$ cat src/rtl/trigger_piso_module.sv
// Parallel-in/serial-out transmitter: accepts a WIDTH-bit word on a valid/ready
// handshake and shifts it out one bit per clock with framing valid and last-bit marker.
module trigger_piso_module #(
  parameter int WIDTH     = 10,
  parameter bit LSB_FIRST = 1'b1
) (
  input  logic             clk,
  input  logic             rst,
  input  logic [WIDTH-1:0] inBus,
  input  logic             inValid,
  output logic             inReady,
  output logic             serOut,
  output logic             serValid,
  output logic             serLast,
  output logic             busy
);

  localparam int CW = (WIDTH > 1) ? $clog2(WIDTH) : 1;
  localparam logic [CW-1:0] CNT_LAST = CW'(WIDTH - 1);

  typedef enum logic {IDLE, SHIFT} state_t;

  state_t           state, state_nxt;
  logic [WIDTH-1:0] shreg, shreg_nxt;
  logic [CW-1:0]    cnt, cnt_nxt;
  logic             ser_out_nxt, ser_vld_nxt;
  logic             accept;

  // serLast/inReady decode only from flops, so no input reaches an output combinationally
  assign serLast = (state == SHIFT) && (cnt == CNT_LAST);
  assign inReady = (state == IDLE) || serLast;
  assign busy    = serValid;
  assign accept  = inValid && inReady;

  always_comb begin
    state_nxt   = state;
    shreg_nxt   = shreg;
    cnt_nxt     = cnt;
    ser_out_nxt = serOut;
    ser_vld_nxt = serValid;
    if (accept) begin
      state_nxt   = SHIFT;
      shreg_nxt   = inBus;
      cnt_nxt     = '0;
      ser_out_nxt = LSB_FIRST ? inBus[0] : inBus[WIDTH-1];
      ser_vld_nxt = 1'b1;
    end else if (state == SHIFT) begin
      if (serLast) begin
        state_nxt   = IDLE;
        shreg_nxt   = '0;
        cnt_nxt     = '0;
        ser_out_nxt = 1'b0;
        ser_vld_nxt = 1'b0;
      end else begin
        // serOut already holds the end bit, so the next bit is one in from the end
        shreg_nxt   = LSB_FIRST ? (shreg >> 1) : (shreg << 1);
        ser_out_nxt = LSB_FIRST ? shreg[1] : shreg[WIDTH-2];
        cnt_nxt     = cnt + 1'b1;
      end
    end
  end

  always_ff @(posedge clk or negedge rst) begin
    if (!rst) begin
      state    <= IDLE;
      shreg    <= '0;
      cnt      <= '0;
      serOut   <= 1'b0;
      serValid <= 1'b0;
    end else begin
      state    <= state_nxt;
      shreg    <= shreg_nxt;
      cnt      <= cnt_nxt;
      serOut   <= ser_out_nxt;
      serValid <= ser_vld_nxt;
    end
  end

endmodule

$ cat config.mk
export PLATFORM = ihp-sg13g2
export DESIGN_NAME = trigger_piso_module
export DESIGN_NICKNAME = d
export VERILOG_FILES = /design/src/rtl/trigger_piso_module.sv
export SDC_FILE = /design/constraint.sdc
export NUM_CORES = 1
export LEC_CHECK = 0
export BUFFER_PORTS_ARGS = -buffer_cell sg13g2_buf_2
export CAP_MARGIN = 10
export CORE_AREA = 18 18 81 84
export DETAILED_ROUTE_END_ITERATION = 12
export DIE_AREA = 0 0 99 102
export SLEW_MARGIN = 10
export SYNTH_ARGS = -nofsm -noshare
export SYNTH_HDL_FRONTEND = slang
export SYNTH_SLANG_ARGS = --single-unit
$ cat constraint.sdc
create_clock -name clk -period 1.2 [get_ports clk]
set_clock_uncertainty 0.1 [all_clocks]
set_input_delay 0.06 -clock clk [delete_from_list [all_inputs] [get_ports clk]]
set_output_delay 0.06 -clock clk [all_outputs]
set_load 0.05 [all_outputs]
# Word level (Yosys, flattened, before mapping)
# Index checks and enable logic that the tools add are counted.
[totals] in_bits=13 reg_bits=17 wordCells=29 output_inout_bits=5
[classes] add_sub_neg=1 reduce_logical=6 bitwise=1 mux=15 n_eq_ne=1
[op_table] op="10-bit 2-to-1 mux" count=2
[op_table] op="4-bit 2-to-1 mux" count=3
[op_table] op="1-bit 2-to-1 mux" count=9
[op_table] op="9-bit 2-to-1 mux" count=1
[op_table] op="4-bit by 1-bit adder with 4-bit output (second input constant)" count=1
[op_table] op="4-bit == test (second input constant)" count=1
[op_table] op="2-bit nonzero test" count=2
[op_table] op="1-bit logical AND" count=2
[op_table] op="2-bit AND reduction" count=1
[op_table] op="1-bit logical OR" count=1
[op_table] op="1-bit inverter" count=1

# Depth between registers and ports, before layout
# Gate-level depths: netlist of the first run.
[depth] word_depth=6 mapped_depth=6 mapped_depth_nobuf=4

# Least setup slack after synthesis of the first run
# OpenSTA, ideal clock, no wires.
[synth_path] path_type="register to output" startpoint="register state" endpoint="output port serLast" required_ns=1.040 arrival_time_ns=0.946 stages_incl_launch_ff=4 setup_slack_ns=0.094 path_cell_list="dfrbpq_1 > inv_1 > buf_1 > nor3_1"
[synth_between] elab_chain_len=1
[synth_lines] element="start: declaration" line_no="23" rtl="state_t state, state_nxt;"
[synth_lines] element="start signal: assignment" line_no="71" rtl="state <= state_nxt;"
[synth_lines] element="1-bit logical AND" line_no="30" rtl="assign serLast = (state == SHIFT) && (cnt == CNT_LAST);"
[synth_lines] element="end: declaration" line_no="14" rtl="output logic serLast,"
# No other way between the ends.

# Worst setup path in the final report of the first run
[layout_path] startpoint="register cnt[2]" endpoint="output port inReady"
[layout_between] elab_chain_len=3
[layout_lines] element="start: declaration" line_no="25" rtl="logic [CW-1:0] cnt, cnt_nxt;"
[layout_lines] element="start signal: assignment" line_no="73" rtl="cnt <= cnt_nxt;"
[layout_lines] element="4-bit == test" line_no="30"
[layout_lines] element="1-bit logical AND" line_no="30"
[layout_lines] element="1-bit logical OR" line_no="31" rtl="assign inReady = (state == IDLE) || serLast;"
[layout_lines] element="end: declaration" line_no="11" rtl="output logic inReady,"
# No other way between the ends.

==> results.toml, run 1 <==
[route]
drt-initial-drc-count = 70
routed_wl_mm = 2.90
vias_per_cell = 5.77
route.detailed.drc = 0
routedWlPerCell_um = 21.1
final_antenna_net_count = 0
drt-pass1-iter-count = 4
vias = 790

[floorplan]
die_h_um = 102
rows = 17
die_area_sq_mm = 0.0101
initial_utilization_pct = 37.8
die_width_um = 99
ios = 18
tap_cells = 0
coreArea_sq_mm = 0.00401

[placed_design]
placedInstanceArea_sq_mm = 0.00170
io_buffers = 17
place.gp.congestion = 0.452
hpwl_mm = 2.13

[setup_path]
endpoint_kind = "output pin"
worst-setup-path-type = "reg -> out"
critical_path_peak_fanout = 5
cpPeakStageDelay_ns = 0.22
cp_slowest_cell = "dfrbpq_1"
crit_chain = "nand2b_2 -> o21ai_1 -> buf_2 -> buf_4"
cp_data_arrival_time_ns = 0.96
cp.required_ns = 1.04
path_delay_family = "buffers and inverters"
setup.worst_path.start_class = "flip-flop"
path_buf_inv = 2

[sta]
max_clock_freq_ghz = 0.896
drv_fanout = 0
hold_slack_ns = 0.0141
worst_pin_slew_ns = 0.229
setup_viol = 0
slew_viol_final = 0
finalCritPeriodShare_pct = 93.0
rsz0062_at_grt = "no"
finalCriticalPeriod_ns = 1.12
finalSetupTns_ns = 0
relSlewSlack_pct = 90.9
hold_violations = 0

[synth]
ys_seq_elements = 16
synthTopCellsByArea = "dfrbpq_1 52%, o21ai_1 14%, a22oi_1 8.6%"
synth_cells = 98
yosys_warnings = 1
synth_ff_type = "dfrbpq_1"
yosysMostFrequentCell = "o21ai_1"
synth_top_area_cell = "dfrbpq_1"
yosysSeqAreaShare_pct = 51.8
netlist.area_leader.share_pct = 51.8
synth_nets = 111
synth_area_sq_mm = 0.00152
syn_avg_cell_area_sq_um = 15.5
synthTopCellsByCount = "24 x o21ai_1, 16 x dfrbpq_1, 14 x inv_1"
synth.distinct_cells = 17

[clocking]
clockBufferDepth = 2
clk_latency_ns = 0.19
htreeDepth = 2
cts_tree = "built"
numCtsBuffers = 5
cts_sinks = 16
path_clk_slew_ns = 0.05
root_buffer = "buf_2"

[global_route]
grt_max_degree = 9
grt_overflow = 0
grt_first_pass_wirelength_mm = 4.55
grt_pass1_vias = 764
grt_usage_pct = 4.23
antenna_found_initial = 0

[pwr]
peakVddDrop_mv = 4.79
p_leak_nw = 138
power.density_mw_per_mm2 = 924
p_total_mw = 1.80

[layout]
fin_nets = 152
area_delta_synth_final_pct = 28.6
drive_gt1_share_pct = 20.4
stdcell_area_sq_mm = 0.00195
final.fill_count = 248
antennaDiodeCount = 0

[job]
maxCapViolCount = 0

[worst_hold_path]
hold_class = "in -> reg"

[run_status]
status = "finished, final reports clean"
## final cells by class
| class | instances | area [sq um] | share of cell area (%) |
|---|---|---|---|
| Inverter | 14 | 78.0 | 4.00 |
| Clock buffer | 5 | 45.4 | 2.33 |
| Multi-Input combinational cell | 63 | 613 | 31.5 |
| Timing Repair Buffer | 39 | 428 | 22.0 |
| Sequential cell | 16 | 784 | 40.2 |
## state kept, by name, indices dropped and copies added (netlist names)
name,cells
busy,1
cnt,4
state,1
shreg,10
## worst register-to-register path, stage delays in order, from the launching register on
cell and delay [ns]:
dfrbpq_1 0.22, nand2b_2 0.16, nor3_2 0.19, buf_8 0.14, a22oi_1 0.08, o21ai_1 0.06
## stage by stage
stage	setup WS (ns)	util, %	cells
2_1_floorplan	0.0939	-	98
3_3_place_gp	0.195	42.4	118
3_5_place_dp	0.154	42.4	118
4_1_cts	0.0216	47.7	133
5_1_grt	0.00534	48.6	137
6_report	0.0835	48.6	137
## report_power, final
group	total, mW	switching [mW]	internal [mW]
Clock	0.194	0.112	0.0822
Combinational	0.542	0.307	0.235
Sequential	1.06	0.0831	0.981
## per-layer routing
layer   vias up  wire length (um)  track usage (%)
Metal1      429                 -                -
Metal4        0                82                0
Metal2      345              1740             12.1
Metal5        -                 0                0
Metal3       16              1080             5.54
## cells by family (layout without fill, tap and decap cells)
| family | count (synthesis) | after routing | share of synthesized area [%] |
|---|---|---|---|
| compound gates | 38 | 38 | 24.4 |
| xor+xnor | 1 | 1 | 0.958 |
| buf+inv | 19 | 58 | 7.79 |
| flops | 16 | 16 | 51.8 |
| mux | 2 | 2 | 2.40 |
| simple gates | 22 | 22 | 12.7 |
## final timing paths
path                            cells past startpoint              endpoint  slack, ns                 start
worst max register to register                      5  shreg[7]$_DFFE_PN0P_       0.15    cnt[2]$_DFFE_PN0P_
max in group asynchronous                           3  shreg[9]$_DFFE_PN0P_       0.40                   rst
worst max-delay path                                4               inReady       0.08    cnt[2]$_DFFE_PN0P_
min in group asynchronous                           2    cnt[3]$_DFFE_PN0P_       0.31                   rst
worst min register to register                      2  shreg[8]$_DFFE_PN0P_       0.20  shreg[9]$_DFFE_PN0P_
worst min-delay path                                3  shreg[7]$_DFFE_PN0P_       0.01              inBus[7]
## timing repair
item | CTS | global route
hold buffers | 10 | 0
pin swaps | 0 | 0
hold endpoints to repair | 10 | 0
endpoints found under the setup margin | 1 | 2
resized for setup | 1 | 2
setup buffers | 0 | 4
## cells in the final DEF, fill, tap and decap left out, drive strengths merged
master       instances
dfrbpq              16
nand2               13
nand3b               1
a22oi               12
o21ai               24
nand2b               2
inv                 14
a21oi                1
nor2                 3
nor3                 2
buf                 34
and2                 1
mux2                 2
a21o                 1
dlygate4sd3         10
xnor2                1
Note: power is estimated with default switching activity, not from simulation.
==> inputs of run 2 (changes only) <==
--- a/config.mk
+++ b/config.mk
@@ -10,6 +10,8 @@
 export CORE_AREA = 18 18 81 84
 export DETAILED_ROUTE_END_ITERATION = 12
 export DIE_AREA = 0 0 99 102
+export MAX_ROUTING_LAYER = Metal4
+export PLACE_DENSITY = 0.57
 export SLEW_MARGIN = 10
 export SYNTH_ARGS = -nofsm -noshare
 export SYNTH_HDL_FRONTEND = slang
==> constraint.sdc (replaced) <==
create_clock -name clk -period 1.2 [get_ports clk]
set_clock_uncertainty 0.1 [all_clocks]
set_input_delay 0.12 -clock clk [delete_from_list [all_inputs] [get_ports clk]]
set_output_delay 0.12 -clock clk [all_outputs]
set_load 0.05 [all_outputs]
==> results.toml, run 2 (same netlist as run 1, synthesis figures left out) <==
[sta]
finalSetupTns_ns = 0
slew_viol_final = 0
worst_pin_slew_ns = 0.237
finalCritPeriodShare_pct = 95.7
hold_violations = 0
drv_fanout = 0
finalCriticalPeriod_ns = 1.15
max_clock_freq_ghz = 0.871
relSlewSlack_pct = 90.6
setup_viol = 0

[floorplan]
rows = 17
tap_cells = 0
die_h_um = 102
die_area_sq_mm = 0.0101
die_width_um = 99
initial_utilization_pct = 37.8
coreArea_sq_mm = 0.00401
ios = 18

[setup_path]
endpoint_kind = "output pin"
r2r_end = "shreg[7]$_DFFE_PN0P_"
cp_data_arrival_time_ns = 0.93
r2r_cells = 6
r2r_start = "cnt[2]$_DFFE_PN0P_"
critPathCapture = "serLast"
reg2reg_setup_slack_ns = 0.11
setup.worst_path.start_class = "flip-flop"
critPathLaunch = "cnt[2]$_DFFE_PN0P_"
critical_path_peak_fanout = 5
worst-setup-path-type = "reg -> out"
cp.required_ns = 0.98

[global_route]
grt_max_degree = 9
grt_overflow = 0
grt_usage_pct = 5.69
antenna_found_initial = 0
grt_first_pass_wirelength_mm = 4.39
grt_pass1_vias = 736

[placed_design]
io_buffers = 17
hpwl_mm = 2.13
dp.cells = 120
place.gp.congestion = 0.556

[run_status]
status = "finished, final reports clean"

[route]
drt-pass1-iter-count = 4
vias = 775
drt-initial-drc-count = 43
routed_wl_mm = 2.84
routedWlPerCell_um = 21.3
vias_per_cell = 5.83
route.detailed.drc = 0
final_antenna_net_count = 0

[worst_hold_path]
hold_class = "in -> reg"

[layout]
final_cells = 133
mostFrequentLayoutCells = "24 x o21ai_1, 23 x buf_2, 15 x buf_1"
multi_input_area_sq_um = 613
area_delta_synth_final_pct = 20.5
drive_gt1_share_pct = 21.8
final-seq-area_sq_um = 787
largest_reg_flops = 10
final.fill_count = 253
antennaDiodeCount = 0
fin_nets = 148
largest_registers = "shreg x10, cnt x4"
largest_register = "shreg"
layout_commonest_cell = "o21ai_1"

[clocking]
numCtsBuffers = 5
root_buffer = "buf_2"
cts_tree = "built"
htreeDepth = 2
path_clk_slew_ns = 0.05
clockBufferDepth = 2
cts_sinks = 16
clk_latency_ns = 0.18

[pwr]
clockPowerShare_pct = 10.6
power.switching_mw = 0.514
pwr-share-comb_pct = 31.1
power.density_mw_per_mm2 = 997
p_sw_share_pct = 28.3
internal-power_mw = 1.30
p_leak_nw = 143
peakVddDrop_mv = 5.97
seqPwrFrac_pct = 58.3

[job]
maxCapViolCount = 0
==> run 2: changes by cell type in the layout (fill, tap and decap cells not counted), sizes merged <==
cell         previous run  this run
dlygate4sd3            10         1
buf                    34        39
==> run 2: critical path: stages, from the launching register on <==
cell	delay, ns
dfrbpq_2	0.21
nand2b_2	0.15
buf_1	0.09
nor3_1	0.12
buf_2	0.18
==> run 2: worst min path at each step <==
stage | cells after the start | endpoint | slack, ns | from
global placement | 1 | cnt[3]$_DFFE_PN0P_ | 0.19 | rst
floorplan | 0 | busy$_DFFE_PN0P_ | 0.12 | rst
global route | 3 | shreg[9]$_DFFE_PN0P_ | 0.02 | inBus[9]
finish | 3 | shreg[9]$_DFFE_PN0P_ | 0.01 | inBus[9]
detailed placement | 2 | shreg[7]$_DFFE_PN0P_ | 0.19 | shreg[8]$_DFFE_PN0P_
CTS | 3 | shreg[9]$_DFFE_PN0P_ | 0.01 | inBus[9]
==> run 2: layout make-up <==
type,count,area share [%]
sequential,16,43.1
multi-input combinational,63,33.6
timing repair buffer,35,16.6
inverter,14,4.17
clock buffer,5,2.49
==> run 2: power groups by stage <==
stage / Clock (mW) / Sequential, mW / Combinational, mW
CTS: 0.200 / 1.05 / 0.518
detailed placement: 0 / 1.06 / 0.512
global placement: 0 / 1.06 / 0.513
floorplan: 0 / 1.10 / 0.335
finish: 0.192 / 1.06 / 0.565
global route: 0.230 / 1.07 / 0.619
==> run 2: through the flow <==
stage                     util, %  setup slack [ns]  power [mW]  hold slack (ns)  instance area [sq um]
final                        45.5            0.0512        1.82           0.0128                   1830
after global routing         45.5          -0.00447        1.92           0.0191                   1830
after CTS                    44.0            0.0314        1.77           0.0142                   1760
after detailed placement     42.4             0.180        1.58            0.195                   1700
after global placement       42.4             0.188        1.57            0.194                   1700
after floorplan                 -            0.0339        1.43            0.116                   1520
==> run 2: repair_timing <==
item / CTS / global route
hold endpoints to repair: 1 / 0
setup buffers: 0 / 7
hold buffers: 1 / 0
endpoints found under the setup margin: 0 / 1
resized for setup: 0 / 4
==> run 2: layer usage <==
layer	wire length, um	vias to the layer above	GRT usage, %
Metal3	1190	12	6.50
Metal2	1620	346	10.3
Metal5	0	-	-
Metal1	-	417	-
Metal4	32	0	0
